<file path="src/rtl/regfile_access_ctrl.sv">
// ============================================================================
// Module  : regfile_access_ctrl
// Brief   : Sequences 8085 register-file accesses with setup/strobe/hold phasing
// Revision: 1.0 - initial release
// ============================================================================
`default_nettype none

module regfile_access_ctrl #(
  parameter int SETUP_CYCLES  = 1,
  parameter int STROBE_CYCLES = 1
) (
  input  logic       clk,
  input  logic       rst,
  input  logic       cmd_valid,
  output logic       cmd_ready,
  input  logic [2:0] cmd_op,
  input  logic [2:0] cmd_sel,
  output logic       bc_rw,
  output logic       de_rw,
  output logic       hl_rw,
  output logic       wz_rw,
  output logic       pc_rw,
  output logic       sp_rw,
  output logic       rreg_rd,
  output logic       lreg_rd,
  output logic       rreg_wr,
  output logic       lreg_wr,
  output logic       dreg_rd,
  output logic       dreg_wr,
  output logic       busy,
  output logic       done,
  output logic       err
);

  localparam int c_cnt_max = (SETUP_CYCLES > STROBE_CYCLES) ? SETUP_CYCLES : STROBE_CYCLES;
  localparam int c_cnt_w   = (c_cnt_max > 1) ? $clog2(c_cnt_max) : 1;
  localparam logic [c_cnt_w-1:0] c_setup_last  = c_cnt_w'(SETUP_CYCLES - 1);
  localparam logic [c_cnt_w-1:0] c_strobe_last = c_cnt_w'(STROBE_CYCLES - 1);
  localparam logic [c_cnt_w-1:0] c_one         = c_cnt_w'(1);
  localparam logic [2:0] c_op_rd_pair = 3'd4;
  localparam logic [2:0] c_op_wr_pair = 3'd5;

  typedef enum logic [1:0] {
    ST_IDLE   = 2'd0,
    ST_SETUP  = 2'd1,
    ST_STROBE = 2'd2,
    ST_HOLD   = 2'd3
  } state_t;

  state_t             r_state, w_state_nxt;
  logic [2:0]         r_op, w_op_nxt;
  logic [2:0]         r_sel, w_sel_nxt;
  logic               r_byte, w_byte_nxt;
  logic               r_illegal, w_illegal_nxt;
  logic [c_cnt_w-1:0] r_cnt, w_cnt_nxt;

  logic               r_ready, r_busy, r_done, r_err;
  logic [5:0]         r_sel_oh, r_strobe;
  logic [5:0]         w_sel_oh_nxt, w_strobe_nxt;
  logic               w_done_nxt, w_err_nxt, w_pair_nxt;

  always_ff @(posedge clk) begin
    if (rst) begin
      r_state   <= ST_IDLE;
      r_op      <= '0;
      r_sel     <= '0;
      r_byte    <= 1'b0;
      r_illegal <= 1'b0;
      r_cnt     <= '0;
      r_ready   <= 1'b1;
      r_busy    <= 1'b0;
      r_done    <= 1'b0;
      r_err     <= 1'b0;
      r_sel_oh  <= '0;
      r_strobe  <= '0;
    end else begin
      r_state   <= w_state_nxt;
      r_op      <= w_op_nxt;
      r_sel     <= w_sel_nxt;
      r_byte    <= w_byte_nxt;
      r_illegal <= w_illegal_nxt;
      r_cnt     <= w_cnt_nxt;
      r_ready   <= (w_state_nxt == ST_IDLE);
      r_busy    <= (w_state_nxt != ST_IDLE);
      r_done    <= w_done_nxt;
      r_err     <= w_err_nxt;
      r_sel_oh  <= w_sel_oh_nxt;
      r_strobe  <= w_strobe_nxt;
    end
  end

  // Outputs are registered from the next-state values so they change exactly on phase entry.
  always_comb begin
    w_state_nxt   = r_state;
    w_op_nxt      = r_op;
    w_sel_nxt     = r_sel;
    w_byte_nxt    = r_byte;
    w_illegal_nxt = r_illegal;
    w_cnt_nxt     = r_cnt + c_one;
    case (r_state)
      ST_IDLE: begin
        w_cnt_nxt = '0;
        if (cmd_valid) begin
          w_op_nxt      = cmd_op;
          w_sel_nxt     = cmd_sel;
          w_byte_nxt    = 1'b0;
          w_illegal_nxt = (cmd_sel > 3'd5);
          if (cmd_sel > 3'd5) w_state_nxt = ST_HOLD;
          else                w_state_nxt = ST_SETUP;
        end
      end
      ST_SETUP: begin
        if (r_cnt == c_setup_last) begin
          w_state_nxt = ST_STROBE;
          w_cnt_nxt   = '0;
        end
      end
      ST_STROBE: begin
        if (r_cnt == c_strobe_last) begin
          w_state_nxt = ST_HOLD;
          w_cnt_nxt   = '0;
        end
      end
      default: begin
        w_cnt_nxt = '0;
        if (!r_illegal && !r_byte && (r_op == c_op_rd_pair || r_op == c_op_wr_pair)) begin
          w_state_nxt = ST_SETUP;
          w_byte_nxt  = 1'b1;
        end else begin
          w_state_nxt = ST_IDLE;
        end
      end
    endcase

    w_pair_nxt   = (w_op_nxt == c_op_rd_pair) || (w_op_nxt == c_op_wr_pair);
    w_done_nxt   = (w_state_nxt == ST_HOLD) && (w_illegal_nxt || !w_pair_nxt || w_byte_nxt);
    w_err_nxt    = (w_state_nxt == ST_HOLD) && w_illegal_nxt;
    w_sel_oh_nxt = '0;
    if (w_state_nxt != ST_IDLE && !w_illegal_nxt) w_sel_oh_nxt = 6'b1 << w_sel_nxt;

    // Strobe bits: {dreg_wr, dreg_rd, lreg_wr, rreg_wr, lreg_rd, rreg_rd}
    w_strobe_nxt = '0;
    if (w_state_nxt == ST_STROBE) begin
      case (w_op_nxt)
        3'd0:    w_strobe_nxt = 6'b000001;
        3'd1:    w_strobe_nxt = 6'b000010;
        3'd2:    w_strobe_nxt = 6'b000100;
        3'd3:    w_strobe_nxt = 6'b001000;
        3'd4:    w_strobe_nxt = w_byte_nxt ? 6'b000010 : 6'b000001;
        3'd5:    w_strobe_nxt = w_byte_nxt ? 6'b001000 : 6'b000100;
        3'd6:    w_strobe_nxt = 6'b010000;
        default: w_strobe_nxt = 6'b100000;
      endcase
    end
  end

  assign cmd_ready = r_ready;
  assign busy      = r_busy;
  assign done      = r_done;
  assign err       = r_err;
  assign {sp_rw, pc_rw, wz_rw, hl_rw, de_rw, bc_rw} = r_sel_oh;
  assign {dreg_wr, dreg_rd, lreg_wr, rreg_wr, lreg_rd, rreg_rd} = r_strobe;

endmodule

`default_nettype wire

</file>
<file path="config.mk">
export PLATFORM = ihp-sg13g2
export DESIGN_NAME = regfile_access_ctrl
export DESIGN_NICKNAME = d
export VERILOG_FILES = /design/src/rtl/regfile_access_ctrl.sv
export SDC_FILE = /design/constraint.sdc
export NUM_CORES = 1
export LEC_CHECK = 0
export ABC_AREA = 0
export BUFFER_PORTS_ARGS = -buffer_cell sg13g2_buf_2
export CAP_MARGIN = 20
export CORE_UTILIZATION = 40
export CTS_CLUSTER_DIAMETER = 40
export DETAILED_ROUTE_END_ITERATION = 8
export SYNTH_ARGS = -nofsm -noshare
export SYNTH_HDL_FRONTEND = slang
export SYNTH_SLANG_ARGS = --single-unit
</file>
<file path="constraint.sdc">
create_clock -name clk -period 1.1 [get_ports clk]
set_input_delay 0.22 -clock clk [delete_from_list [all_inputs] [get_ports clk]]
set_output_delay 0.22 -clock clk [all_outputs]
set_load 0.01 [all_outputs]
</file>
=== Word-level counts from Yosys, hierarchy flattened ===
Index checks and enable logic that the tools add are counted.
Widths: inputs -> output; s select.

* Register bits after elaboration: 27
* Latch bits: 0
* Bits in writable memories: 0
* Memory bits (read-only): 0
* Input port bits: 9
* Output and inout port bits: 16
* Word-level logic and storage cells: 70
* Memories: 0

* $add $sub $neg: 1
* $mul: 0
* Div/mod/pow operators: 0
* Order comparisons: 1
* Equality and inequality tests: 12
* Shift operators: 1
* Mux-type cells: 18
* Bitwise gates (word level): 4
* Reduce and logical (&&, ||, !) cells: 21

{| class="wikitable"
|+ Operator list
! kind !! number
|-
| $pmux 6 s7 || 1
|-
| $eq 3x3->1 const B || 5
|-
| $mux 3 || 4
|-
| $mux 2 || 5
|-
| $eq 2x2->1 const B || 3
|-
| $eq 3x2->1 const B || 2
|-
| $pmux 2 s3 || 1
|-
| $reduce_or 2->1 || 3
|-
| $shl 1x3->6 const A || 1
|-
| $logic_and 1x1->1 || 5
|-
| $mux 1 || 5
|-
| $logic_not 1->1 || 4
|-
| $logic_not 2->1 || 2
|-
| $logic_or 1x1->1 || 4
|-
| $mux 4 || 1
|-
| $not 1->1 || 4
|-
| $eq 3x1->1 const B || 1
|-
| $gt 3x3->1 const B || 1
|-
| $logic_not 3->1 || 1
|-
| $reduce_or 3->1 || 1
|-
| $eq 2x1->1 const B || 1
|-
| $pmux 1 s2 || 1
|-
| $reduce_bool 2->1 || 1
|-
| $add 1x1->1 const B || 1
|}

=== Longest topological paths before layout ===
Gate-level depths: netlist (run 1).

* Depth in word-level cells: 9
* Depth in mapped cells: 6
* Mapped depth without buffers: 5

=== Worst setup path after synthesis (run 1) ===
OpenSTA, ideal clock, no wires.

* Path kind: register to register
* Start point: reg r_state[0]
* End point: reg r_sel_oh[4]
* Library setup time: 0.117 ns
* Data arrival time: 0.938 ns
* Required time: 0.983 ns
* Setup slack: 0.045 ns
* Stages on the path, launching flop included: 5
* Path buffers: 0
* Clock period less this slack: 1.055 ns
* Cell sequence: dfrbpq_1 -> nand3b_1 -> nand3b_1 -> a221oi_1 -> and2_1

* Cells in the longest elaborated chain, start to end: 6
* Elaborated cells on any way between the ends: 15
* Classes of those cells: 2 x eq/ne; 1 x shift; 6 x mux; 1 x bitwise; 5 x reduce/logical

{| class="wikitable"
|+ Ends and longest elaborated chain
! element !! line !! RTL
|-
| from (decl) || 50 || <nowiki>state_t r_state, w_state_nxt;</nowiki>
|-
| from (signal assigned) || 77 || <nowiki>r_state <= w_state_nxt;</nowiki>
|-
| $eq 2x2->1 (tied with other cells) || 100 || <nowiki>case (r_state)</nowiki>
|-
| $pmux 2 s3 / $mux 1 (equally long branches) || 100 ||
|-
| $reduce_bool 2->1 / $logic_not 1->1 (equally long branches) || 139 || <nowiki>if (w_state_nxt != ST_IDLE && !w_illegal_nxt) w_sel_oh_nxt = 6'b1 << w_sel_nxt;</nowiki>
|-
| $logic_and 1x1->1 || 139 ||
|-
| $not 1->1 (no line) || n/a ||
|-
| $reduce_or 2->1 (no line) || n/a ||
|-
| to (signal assigned) || 87 || <nowiki>r_sel_oh <= w_sel_oh_nxt;</nowiki>
|-
| to (decl) || 58 || <nowiki>logic [5:0] r_sel_oh, r_strobe;</nowiki>
|}

Several ways; a longest one is shown, not always the timed one.
A chain may end at the register's enable or synchronous reset.

=== Worst setup path in the final report (run 1) ===
* Start point: reg r_state[0]
* End point: reg r_strobe[0]

* Cells in the longest elaborated chain, start to end: 5
* Elaborated cells on any way between the ends: 22
* Classes of those cells: 9 x eq/ne; 8 x mux; 1 x bitwise; 4 x reduce/logical

{| class="wikitable"
|+ Ends and longest elaborated chain
! element !! line !! RTL
|-
| $eq 2x2->1 (tied with other cells) || 100 ||
|-
| $reduce_or 2->1 (no line) / $pmux 2 s3 (equally long branches) || n/a ||
|-
| $pmux 1 s2 / $eq 2x2->1 (equally long branches) || 100, 143 ||
|-
| $mux 2 / $not 1->1 (equally long branches) || n/a ||
|-
| $pmux 6 s7 / $reduce_or 2->1 (equally long branches) || n/a ||
|-
| to (signal assigned) || 88 || <nowiki>r_strobe <= w_strobe_nxt;</nowiki>
|-
| to (decl) || 58 ||
|}

Several ways; a longest one is shown, not always the timed one.

==> metrics.md, run 1 <==
| Metric | Value |
|---|---|
| Status | complete, no violations |
| Metal2 wire length | 2.63 mm |
| Hold endpoint | r_illegal$_SDFF_PP0_ |
| Global route overflow | 0 |
| Die X | 113 um |
| DR WL Metal3 | 1.82 mm |
| Metal4 Routed Length | 131 um |
| Critical Path RT | 1.15 ns |
| FF-to-FF End | r_strobe[0]$_SDFF_PP0_ |
| Drt drc | 0 |
| Int Power | 1660 uW |
| Ys flop type | dfrbpq_1 |
| Via Count | 1,246 |
| H-tree levels | 2 |
| Critical R2R Launch | r_state[0]$_SDFF_PP0_ |
| Sw Ratio | 18.2% |
| Via density | 5.59 |
| Post-DP HPWL | 3.59 mm |
| Worst VDD drop | 5.96 mV |
| Detail Route Antenna Nets | 0 |
| Number of diodes | 0 |
| Max Freq | 930 MHz |
| Synthesized area | 2460 um^2 |
| Dominant cell type by area after synthesis | dfrbpq_1 |
| Pwr/cell area | 647 nW/um^2 |
| Clock sinks | 27 |
| Bufs on Longest Clock Path | 2 |
| Routability cong. | 0.453 |
| Final hold vios | 0 |
| Routed len/inst | 20.5 um |
| Area of the die | 12,900 um^2 |
| Clk slew on worst S/H paths | 0.05 ns |
| Worst reg2reg path depth | 6 |
| CTS tree | built |
| Placement Cell Area | 2960 um^2 |
| FF-to-FF setup slack | 0.03 ns |
| GRT Util Overall | 5.09% |
| Flop pwr share | 68.9% |
| Die H | 113 um |
| Starting Density | 41.8% |
| Initial DRC count | 54 |
| Max-fanout violation count | 0 |
| Worst hold stages | 2 |
| Final period util | 97.7% |
| Area of the core | 5880 um^2 |
| Clock root buffer | buf_4 |
| Logic gate share of total power | 12.7% |
| Crit. End Element | flip-flop |
| Avg Cell Area, Syn | 16.8 um^2 |
| Distinct cells, synth | 29 |
| Sequential-to-total area share from yosys stat | 53.8% |
| Setup TNS Final | 0 ns |
| Worst slew pin tran | 0.196 ns |
| Clock share of power | 18.4% |
| I/O Pins | 25 |
| Total CTS buffers | 5 |
| Max-Slew Margin vs Limit | 92.2% |
| Number of global-route vias before repair | 1,218 |
| WL final | 4.58 mm |
| Synth top area cells | dfrbpq_1 (54%), a21oi_1 (5.2%), nand2_1 (4.4%), a221oi_1 (4.1%), mux2_1 (3.0%) |
| Design Power | 2030 uW |
| Crit path DAT | 1.12 ns |
| Clk Latency, worst-skew pair | 0.20 ns |
| Yosys top cell area share | 53.8% |
| Sw Pwr | 370 uW |
| Final Max Slew Viols | 0 |
| Final setup viols | 0 |
| Final Net Count | 233 |
| Area Growth Syn to Fin | 27.6% |
| Critical-path maximum fanout | 6 |
| Fin util | 53.4% |
| First-pass GRT wire length | 7.19 mm |
| Hold Crit Class | input port to flip-flop |
| Design area | 3140 um^2 |
| Synth Register Bits | 27 |
| Most frequent cells in the layout | tiehi (27), buf_2 (27), dfrbpq_1 (25), buf_1 (22), nand2_1 (15) |
| Row count | 20 |
| PortBufs | 24 |
| Fraction of layout cells with a size suffix above 1 | 19.7% |
| Fillers | 365 |
| Post-route clock skew | 0.00760 ns |
| Tap Cells | 0 |
| Max cap viols | 0 |
| Yosys Warn Count | 1 |
| Static Leakage | 0.179 uW |
| Initial antenna violation count | 0 |
| RSZ-0062 raised after global routing | true |
| Fin crit period | 1.07 ns |
| Hold Startpoint | rst |
| Synth Instances | 146 |
| Startpoint types | flip-flop |
| Largest net degree at the start of global routing | 9 |
| Critical path type | flip-flop to flip-flop |
| Drt pass-1 iters | 4 |
[worst max-delay path: stages (launching register included)]
cell and delay (ns):
dfrbpq_2 0.21, buf_1 0.09, nor2b_2 0.13, nand2_2 0.13, buf_1 0.09, a21o_1 0.13, nor4_1 0.15
[power groups by stage]
stage | Sequential [uW] | Clock [uW] | Combinational [uW]
after global routing | 1400 | 423 | 288
after CTS | 1400 | 390 | 242
after detailed placement | 1420 | 0 | 236
after floorplan | 1420 | 0 | 149
final | 1400 | 374 | 257
after global placement | 1410 | 0 | 232
[flip-flops by register name, indices dropped and copies added (netlist names), 2 cells and up]
signal,flops
r_sel_oh,6
r_strobe,6
r_op,3
r_state,2
r_sel,3
[synthesized netlist by cell type (2+ instances only)]
cell type and number:
a21o_1 3, a21oi_1 14, a221oi_1 7, a22oi_1 4, and2_1 7, and3_1 2
buf_1 4, dfrbpq_1 27, inv_1 9, mux2_1 4, nand2_1 15, nand2b_1 3
nand3_1 2, nand3b_1 4, nor2_1 9, nor2b_1 8, nor3_1 3, nor4_1 6
o21ai_1 5
[stage by stage]
step / setup slack [ns] / hold slack, ns / instances
after floorplan: 0.0453 / 0.264 / 172
after global placement: -0.0253 / 0.279 / 209
after detailed placement: -0.0443 / 0.278 / 209
after CTS: 0.0137 / 0.185 / 218
after global routing: -0.0270 / 0.188 / 223
final: 0.0252 / 0.200 / 223
[layout make-up]
type / count / area [um^2] / area share (%)
sequential: 27 / 1330 / 42.3
inverter: 9 / 52.6 / 1.68
clock buffer: 5 / 72.6 / 2.31
multi-input combinational: 103 / 1060 / 33.7
timing repair buffer: 50 / 419 / 13.4
clock inverter: 1 / 5.44 / 0.174
tie: 28 / 203 / 6.48
[worst max-delay path by stage]
stage	from	to	slack, ns	cells after the start
2_1_floorplan	r_state[0]$_SDFF_PP0_	r_sel_oh[4]$_SDFF_PP0_	0.05	4
3_3_place_gp	cmd_valid	r_sel_oh[1]$_SDFF_PP0_	-0.03	6
3_5_place_dp	cmd_valid	r_sel_oh[0]$_SDFF_PP0_	-0.04	6
4_1_cts	r_state[0]$_SDFF_PP0_	r_strobe[3]$_SDFF_PP0_	0.01	5
5_1_grt	r_state[0]$_SDFF_PP0_	r_strobe[3]$_SDFF_PP0_	-0.03	5
6_report	r_state[0]$_SDFF_PP0_	r_strobe[0]$_SDFF_PP0_	0.03	6
[cell families after synthesis]
logic type	after synthesis	share of synthesized area [%]
buf+inv	14	3.54
flops	27	53.8
simple gates	66	24.7
compound gates	33	14.5
mux	4	2.95
other cells	2	0.590
[per-layer routing]
| metal | up-vias | track usage, % | share of wire [%] |
|---|---|---|---|
| Metal1 | 663 | - | - |
| Metal2 | 547 | 13.7 | 57 |
| Metal3 | 36 | 7.42 | 40 |
| Metal4 | 0 | 0 | 2.9 |
| Metal5 | - | 0 | 0 |
[timing repair]
item	4_1_cts	5_1_grt
gates resized for setup	1	7
endpoints found under the hold margin	0	0
setup buffers	3	5
setup endpoints to repair	4	15
pin swaps	0	3
hold buffers	0	0
(Power assumes the default switching activity.)
==> run 2, diff against run 1 <==
Settings changed: CAP_MARGIN 20 to 10, REMOVE_ABC_BUFFERS from default to 1.
==> run 2 against run 1 <==
Compared with the run above:
- sequential share of layout area up 0.17 points
- largest power group unchanged
- worst setup slack gained 0.046 ns
- via count fell by 3.5%
- combinational power is 2% higher
==> metrics.md, run 2 (synthesized netlist as in run 1, its figures left out) <==
| Metric | Value |
|---|---|
| Status | complete, no violations |
| Number of diodes | 0 (unchanged) |
| Largest delay share family, worst path | simple AND/OR/NAND/NOR gates |
| Metal4 Routed Length | 154 um (+18%) |
| Row count | 20 (unchanged) |
| Clk slew on worst S/H paths | 0.05 ns (about the same) |
| Worst slew pin tran | 0.196 ns (-0.000204 ns) |
| Area Growth Syn to Fin | 27.1% |
| Via Count | 1,202 (-3.5%) |
| Max Freq | 972 MHz (+4.5%) |
| GRT busiest layer | Metal2 |
| Most frequent cells in the layout | tiehi (27), buf_2 (27), dfrbpq_1 (25), buf_1 (15) |
| Total CTS buffers | 5 (unchanged) |
| Hold endpoint | r_state[0]$_SDFF_PP0_ |
| Worst VDD drop | 6.66 mV (+12%) |
| First-pass GRT wire length | 7.21 mm (+0.21%) |
| Max-fanout violation count | 0 (unchanged) |
| I/O Pins | 25 (unchanged) |
| Initial antenna violation count | 0 (unchanged) |
| Final hold vios | 0 (unchanged) |
| Fraction of layout cells with a size suffix above 1 | 22.0% (+2.3 points) |
| Detail Route Antenna Nets | 0 (unchanged) |
| Via density | 5.51 (-1.3%) |
| FF-to-FF setup slack | 0.07 ns (+0.05 ns) |
| Global route overflow | 0 (unchanged) |
| Design area | 3120 um^2 (-0.40%) |
| Clock root buffer | buf_4 |
| Max stage delay cell, worst path | dfrbpq_2 |
| Slowest stage delay, CP | 0.20 ns (about the same) |
| Starting Density | 41.8% (unchanged) |
| Pwr/cell area | 648 nW/um^2 (+0.13%) |
| Critical path buffers and inverters | 2 (unchanged) |
| Post-route clock skew | 0.00682 ns (-0.000771 ns) |
| Hold Crit Class | input port to flip-flop |
| Max cap viols | 0 (unchanged) |
| Crit. End Element | flip-flop |
| Largest net degree at the start of global routing | 9 (unchanged) |
| Fin util | 53.1% (-0.22 points) |
| Placement Cell Area | 2980 um^2 (+0.55%) |
| Area of the core | 5880 um^2 (unchanged) |
| Fin crit period | 1.03 ns (-0.0462 ns) |
| Drt pass-1 iters | 4 (unchanged) |
| Final Net Count | 228 (-2.1%) |
| Routed len/inst | 19.9 um (-3.0%) |
| PortBufs | 24 (unchanged) |
| Critical R2R Launch | r_state[0]$_SDFF_PP0_ |
| Worst reg2reg path depth | 6 (unchanged) |
| Final Max Slew Viols | 0 (unchanged) |
| Post-DP HPWL | 3.47 mm (-3.4%) |
| Final period util | 93.5% (-4.2 points) |
| Hold buffers post-CTS | 0 (unchanged) |
| GRT Metal3 Usage | 7.88% (+0.46 points) |
| Crit path DAT | 1.10 ns (-0.02 ns) |
| FF-to-FF End | r_sel_oh[1]$_SDFF_PP0_ |
| Critical path, cell by cell | buf_2, nor2b_2, nand2_2, buf_8, mux2_1, and2_1 |
| Hold Startpoint | rst |
| Die X | 113 um (unchanged) |
| Final setup viols | 0 (unchanged) |
| Initial DRC count | 99 (+83%) |
| DR WL Metal3 | 1.85 mm (+1.9%) |
| Routability cong. | 0.456 (+0.62%) |
| WL final | 4.34 mm (-5.2%) |
| Metal2 wire length | 2.34 mm (-11%) |
| Clock sinks | 27 (unchanged) |
| Die H | 113 um (unchanged) |
| Biggest registers after layout | r_sel_oh x6, r_strobe x6 |
| Max-Slew Margin vs Limit | 92.2% (about the same) |
| Metal2 Resource Use GR | 12.5% (-1.2 points) |
| Startpoint types | flip-flop |
| Critical Path RT | 1.18 ns (+0.03 ns) |
| Area of the die | 12,900 um^2 (unchanged) |
| Static Leakage | 0.183 uW (+2.0%) |
| Critical-path maximum fanout | 7 (+1) |
| Critical path type | flip-flop to flip-flop |
| Clk Latency, worst-skew pair | 0.19 ns (about the same) |
| H-tree levels | 2 (unchanged) |
| Tap Cells | 0 (unchanged) |
| Bufs on Longest Clock Path | 2 (unchanged) |
| Worst hold stages | 2 (unchanged) |
| Fillers | 353 (-3.3%) |
| CTS tree | built |
| GRT Util Overall | 4.95% (-0.14 points) |
| Number of global-route vias before repair | 1,270 (+4.3%) |
| Metal4 GRT Util | 0% (unchanged) |
| Drt drc | 0 (unchanged) |
[run 2: stage by stage]
step	hold WS (ns)	setup WS (ns)	std cells	total power [uW]	setup TNS (ns)
CTS	0.210	0.00770	215	2030	0
global route	0.211	-0.0172	218	2120	-0.0313
detailed placement	0.290	0.0195	209	1660	0
finish	0.213	0.0714	218	2030	0
floorplan	0.264	-0.0219	167	1560	-0.102
global placement	0.281	0.0185	209	1650	0
[run 2: power breakdown]
group	internal [uW]	switching [uW]	total, uW
Sequential	1380	16.2	1400
Combinational	114	147	261
Clock	171	198	369
Total	1660	361	2030
[run 2: cell type report]
type / instances / area, um^2 / share of cell area [%]
Timing Repair Buffer: 45 / 406 / 13.0
Tie cell: 28 / 203 / 6.50
Clock inverter: 1 / 5.44 / 0.174
Clock buffer: 5 / 72.6 / 2.32
Sequential cell: 27 / 1330 / 42.5
Multi-Input combinational cell: 103 / 1060 / 33.9
Inverter: 9 / 52.6 / 1.68
[run 2: how the worst max path moves through the flow]
| stage | start | end | cells past startpoint |
|---|---|---|---|
| floorplan | r_state[1]$_SDFF_PP0_ | r_sel_oh[4]$_SDFF_PP0_ | 4 |
| global placement | r_state[1]$_SDFF_PP0_ | err$_SDFF_PP0_ | 4 |
| detailed placement | cmd_valid | r_strobe[1]$_SDFF_PP0_ | 6 |
| CTS | r_state[1]$_SDFF_PP0_ | r_sel_oh[1]$_SDFF_PP0_ | 6 |
| global route | r_illegal$_SDFF_PP0_ | err$_SDFF_PP0_ | 5 |
| finish | r_state[0]$_SDFF_PP0_ | r_sel_oh[1]$_SDFF_PP0_ | 6 |
[run 2: repair_timing]
action	in CTS	in global routing
resized for setup	0	12
setup buffers	0	3
setup endpoints to repair	0	14
[run 2: metal layers]
metal,part of all wire (%),up-vias
Metal1,-,648
Metal2,54,532
Metal3,43,22
Metal4,3.5,0
Metal5,0,-
==> run 3, diff against run 2 <==
Settings changed: ABC_AREA 0 to 1.
==> run 3 against run 2 <==
Compared with the run above:
- sequential power barely moved
- wire length is 22% lower
- clock skew rose by 0.0020 ns
- via count down 22%
- count of clock-buffer cells in the layout unchanged
- sequential share of layout area increased by 3.7 points
- die area is 8.4% lower
- worst hold slack improved by 0.071 ns
==> metrics.md, run 3 <==
| Metric | Value |
|---|---|
| Status | complete, no violations |
| Detail Route Antenna Nets | 0 (unchanged) |
| Distinct cells, synth | 22 (-24%) |
| Max Freq | 911 MHz (-6.3%) |
| Post-DP HPWL | 2.57 mm (-26%) |
| Max cap viols | 0 (unchanged) |
| Hold Slack | 0.284 ns (+0.0708 ns) |
| Max stage delay cell, worst path | dfrbpq_2 |
| Worst path depth | 9 (+3) |
| Number of global-route vias before repair | 950 (-25%) |
| RSZ-0062 raised after global routing | true |
| Slowest stage delay, CP | 0.20 ns (about the same) |
| Synth Instances | 129 (-12%) |
| Flop pwr share | 66.9% (-2.0 points) |
| Clock sinks | 27 (unchanged) |
| Via density | 4.56 (-17%) |
| Synth top area cells | dfrbpq_1 (61%), nor2_1 (7.0%), nand2_1 (6.4%), nor2b_1 (4.6%), inv_1 (3.3%) |
| Clk Latency, worst-skew pair | 0.20 ns (about the same) |
| Final worst slack | 0.00182 ns (-0.0696 ns) |
| PortBufs | 24 (unchanged) |
| GRT Util Overall | 4.04% (-0.92 points) |
| Top Metal Used | Metal4 |
| Synthesized area | 2160 um^2 (-12%) |
| Final hold vios | 0 (unchanged) |
| Drt drc | 0 (unchanged) |
| Area Growth Syn to Fin | 32.9% |
| Routability cong. | 0.471 (+3.5%) |
| Biggest registers after layout | r_sel_oh x6, r_strobe x6 |
| Critical R2R Launch | r_state[1]$_SDFF_PP0_ |
| WL final | 3.41 mm (-22%) |
| Critical Path RT | 1.17 ns (about the same) |
| Worst VDD drop | 7.05 mV (+6.0%) |
| Max-fanout violation count | 0 (unchanged) |
| Clk slew on worst S/H paths | 0.04 ns (about the same) |
| Fraction of layout cells with a size suffix above 1 | 28.3% (+6.3 points) |
| Critical path type | flip-flop to flip-flop |
| Bufs on Longest Clock Path | 2 (unchanged) |
| Most frequent cells in the layout | tiehi (27), buf_2 (27), dfrbpq_1 (25), nand2_1 (17) |
| Static Leakage | 0.158 uW (-14%) |
| Sw Pwr | 391 uW (+8.3%) |
| Critical path buffers and inverters | 2 (unchanged) |
| Footprint of the multi-input gates | 771 um^2 (-27%) |
| Avg Cell Area, Syn | 16.8 um^2 (-0.35%) |
| Starting Density | 41.3% (-0.51 points) |
| Critical path, cell by cell | nor2_2, nand2_2, buf_2, o21ai_1, buf_2, nor2_2, nand2_2, nand2_2, nor2_1 |
| Sequential-to-total area share from yosys stat | 61.1% (+7.3 points) |
| First-pass GRT wire length | 5.26 mm (-27%) |
| CTS tree | built |
| CP most frequent cell | nand2_2 |
| Via Count | 934 (-22%) |
| Dominant cell type by area after synthesis | dfrbpq_1 |
| Initial antenna violation count | 0 (unchanged) |
| Crit path DAT | 1.17 ns (+0.07 ns) |
| Metal4 Routed Length | 116 um (-25%) |
| Area of the die | 11,800 um^2 (-8.4%) |
| Synth Register Bits | 27 (unchanged) |
| Row count | 19 (-5.0%) |
| Worst hold stages | 4 (+2) |
| Largest net degree at the start of global routing | 9 (unchanged) |
| Initial DRC count | 61 (-38%) |
| Global route overflow | 0 (unchanged) |
| Fin util | 54.9% (+1.7 points) |
| Area of the core | 5240 um^2 (-11%) |
| Setup Slack @ Placement | -0.0385 ns (-0.0580 ns) |
| Top-count cell post-synth | dfrbpq_1 |
| Tap Cells | 0 (unchanged) |
| Hold Startpoint | rst |
| Fin crit period | 1.10 ns (+0.0696 ns) |
| Number of diodes | 0 (unchanged) |
| Metal2 wire length | 1.94 mm (-17%) |
| Drt pass-1 iters | 4 (unchanged) |
| Ys flop type | dfrbpq_1 |
| DR WL Metal3 | 1.35 mm (-27%) |
| Worst slew pin tran | 0.180 ns (-0.0165 ns) |
| Final Net Count | 215 (-5.7%) |
| Max-Slew Margin vs Limit | 92.8% (+0.66 points) |
| Crit. End Element | flip-flop |
| Clock root buffer | buf_4 |
| Critical-path maximum fanout | 5 (-2) |
| Yosys Warn Count | 1 (unchanged) |
| Sw Ratio | 18.4% (+0.58 points) |
| Post-route clock skew | 0.00878 ns (+0.00195 ns) |
| Pwr/cell area | 739 nW/um^2 (+14%) |
| Final Max Slew Viols | 0 (unchanged) |
| Hold buffers post-CTS | 0 (unchanged) |
| Largest delay share family, worst path | simple AND/OR/NAND/NOR gates |
| H-tree levels | 2 (unchanged) |
| Routed len/inst | 16.6 um (-17%) |
| Clock share of power | 17.4% (-0.8 points) |
| Startpoint types | flip-flop |
| I/O Pins | 25 (unchanged) |
| Die X | 109 um (-4.3%) |
| Hold Crit Class | input port to flip-flop |
| Final period util | 99.8% (+6.3 points) |
| Yosys top cell area share | 61.1% (+7.3 points) |
| Synth cell count leaders | dfrbpq_1 (27), nor2_1 (21), nand2_1 (19), inv_1 (13), nor2b_1 (11) |
| Worst reg2reg path depth | 9 (+3) |
| Total CTS buffers | 5 (unchanged) |
| Int Power | 1730 uW (+4.2%) |
| Final setup viols | 0 (unchanged) |
| Fillers | 313 (-11%) |
| Reg area | 1330 um^2 (unchanged) |
| Die H | 109 um (-4.3%) |
| Crit path from | r_state[1]$_SDFF_PP0_ |
| Logic gate share of total power | 15.7% (+2.8 points) |
[run 3: changes by cell type after synthesis, moves of 4 or more]
cell | previous run | this run
a21oi_1 | 14 | 5
a221oi_1 | 7 | 0
a22oi_1 | 4 | 0
and2_1 | 7 | 1
inv_1 | 9 | 13
mux2_1 | 4 | 0
nand2_1 | 15 | 19
nor2_1 | 9 | 21
nor2_2 | 0 | 5
nor4_1 | 6 | 0
[run 3: path summary, 6_finish.rpt]
path | slack [ns] | endpoint
worst min-delay path | 0.28 | r_state[1]$_SDFF_PP0_
worst max-delay path | 0.002 | r_strobe[0]$_SDFF_PP0_
worst max register to register | 0.002 | r_strobe[0]$_SDFF_PP0_
worst min register to register | 0.32 | r_sel[1]$_SDFF_PP0_
[run 3: layout make-up]
type / count / area share (%)
clock inverter: 1 / 0.189
sequential: 27 / 46.1
tie: 28 / 7.07
clock buffer: 5 / 2.52
timing repair buffer: 46 / 14.7
multi-input combinational: 85 / 26.8
inverter: 13 / 2.59
[run 3: power groups by stage]
stage / Combinational, uW / Clock (uW) / Sequential (uW)
after floorplan: 175 / 0 / 1440
after global placement: 261 / 0 / 1440
after detailed placement: 268 / 0 / 1440
after CTS: 275 / 390 / 1420
after global routing: 372 / 421 / 1420
final: 333 / 370 / 1420
[run 3: worst min-delay path: cells and delay by family]
family        cells  cell delay, ns
buf+inv           3            0.16
simple gates      1            0.07
[run 3: cells by family after synthesis]
group                     after synthesis  synth area share, %
buffers and inverters                  15                 4.27
AOI/OAI and AO/OA                       9                 4.02
and+or+nand+nor                        75                 29.3
xor gates and xnor gates                1                0.671
other                                   2                0.671
DFF                                    27                 61.1
[run 3: routing by layer]
| metal | up-vias | global-route usage (%) |
|---|---|---|
| Metal5 | - | 0 |
| Metal3 | 23 | 6.00 |
| Metal2 | 369 | 10.8 |
| Metal4 | 0 | 0 |
| Metal1 | 542 | - |
[run 3: repair_timing]
| item | CTS | global route |
|---|---|---|
| setup endpoints to repair | 4 | 12 |
| hold endpoints to repair | 0 | 0 |
| setup buffers | 3 | 13 |
| pin swaps | 2 | 14 |
| resized for setup | 0 | 19 |
| gates cloned | 0 | 0 |
[run 3: per-stage QoR]
step / TNS (ns) / cell area, um^2 / std cells / total power (uW)
2_1_floorplan: 0 / 2330 / 153 / 1620
3_3_place_gp: 0 / 2590 / 183 / 1700
3_5_place_dp: -0.0717 / 2590 / 183 / 1710
4_1_cts: 0 / 2690 / 192 / 2080
5_1_grt: -0.954 / 2880 / 205 / 2220
6_report: 0 / 2880 / 205 / 2120
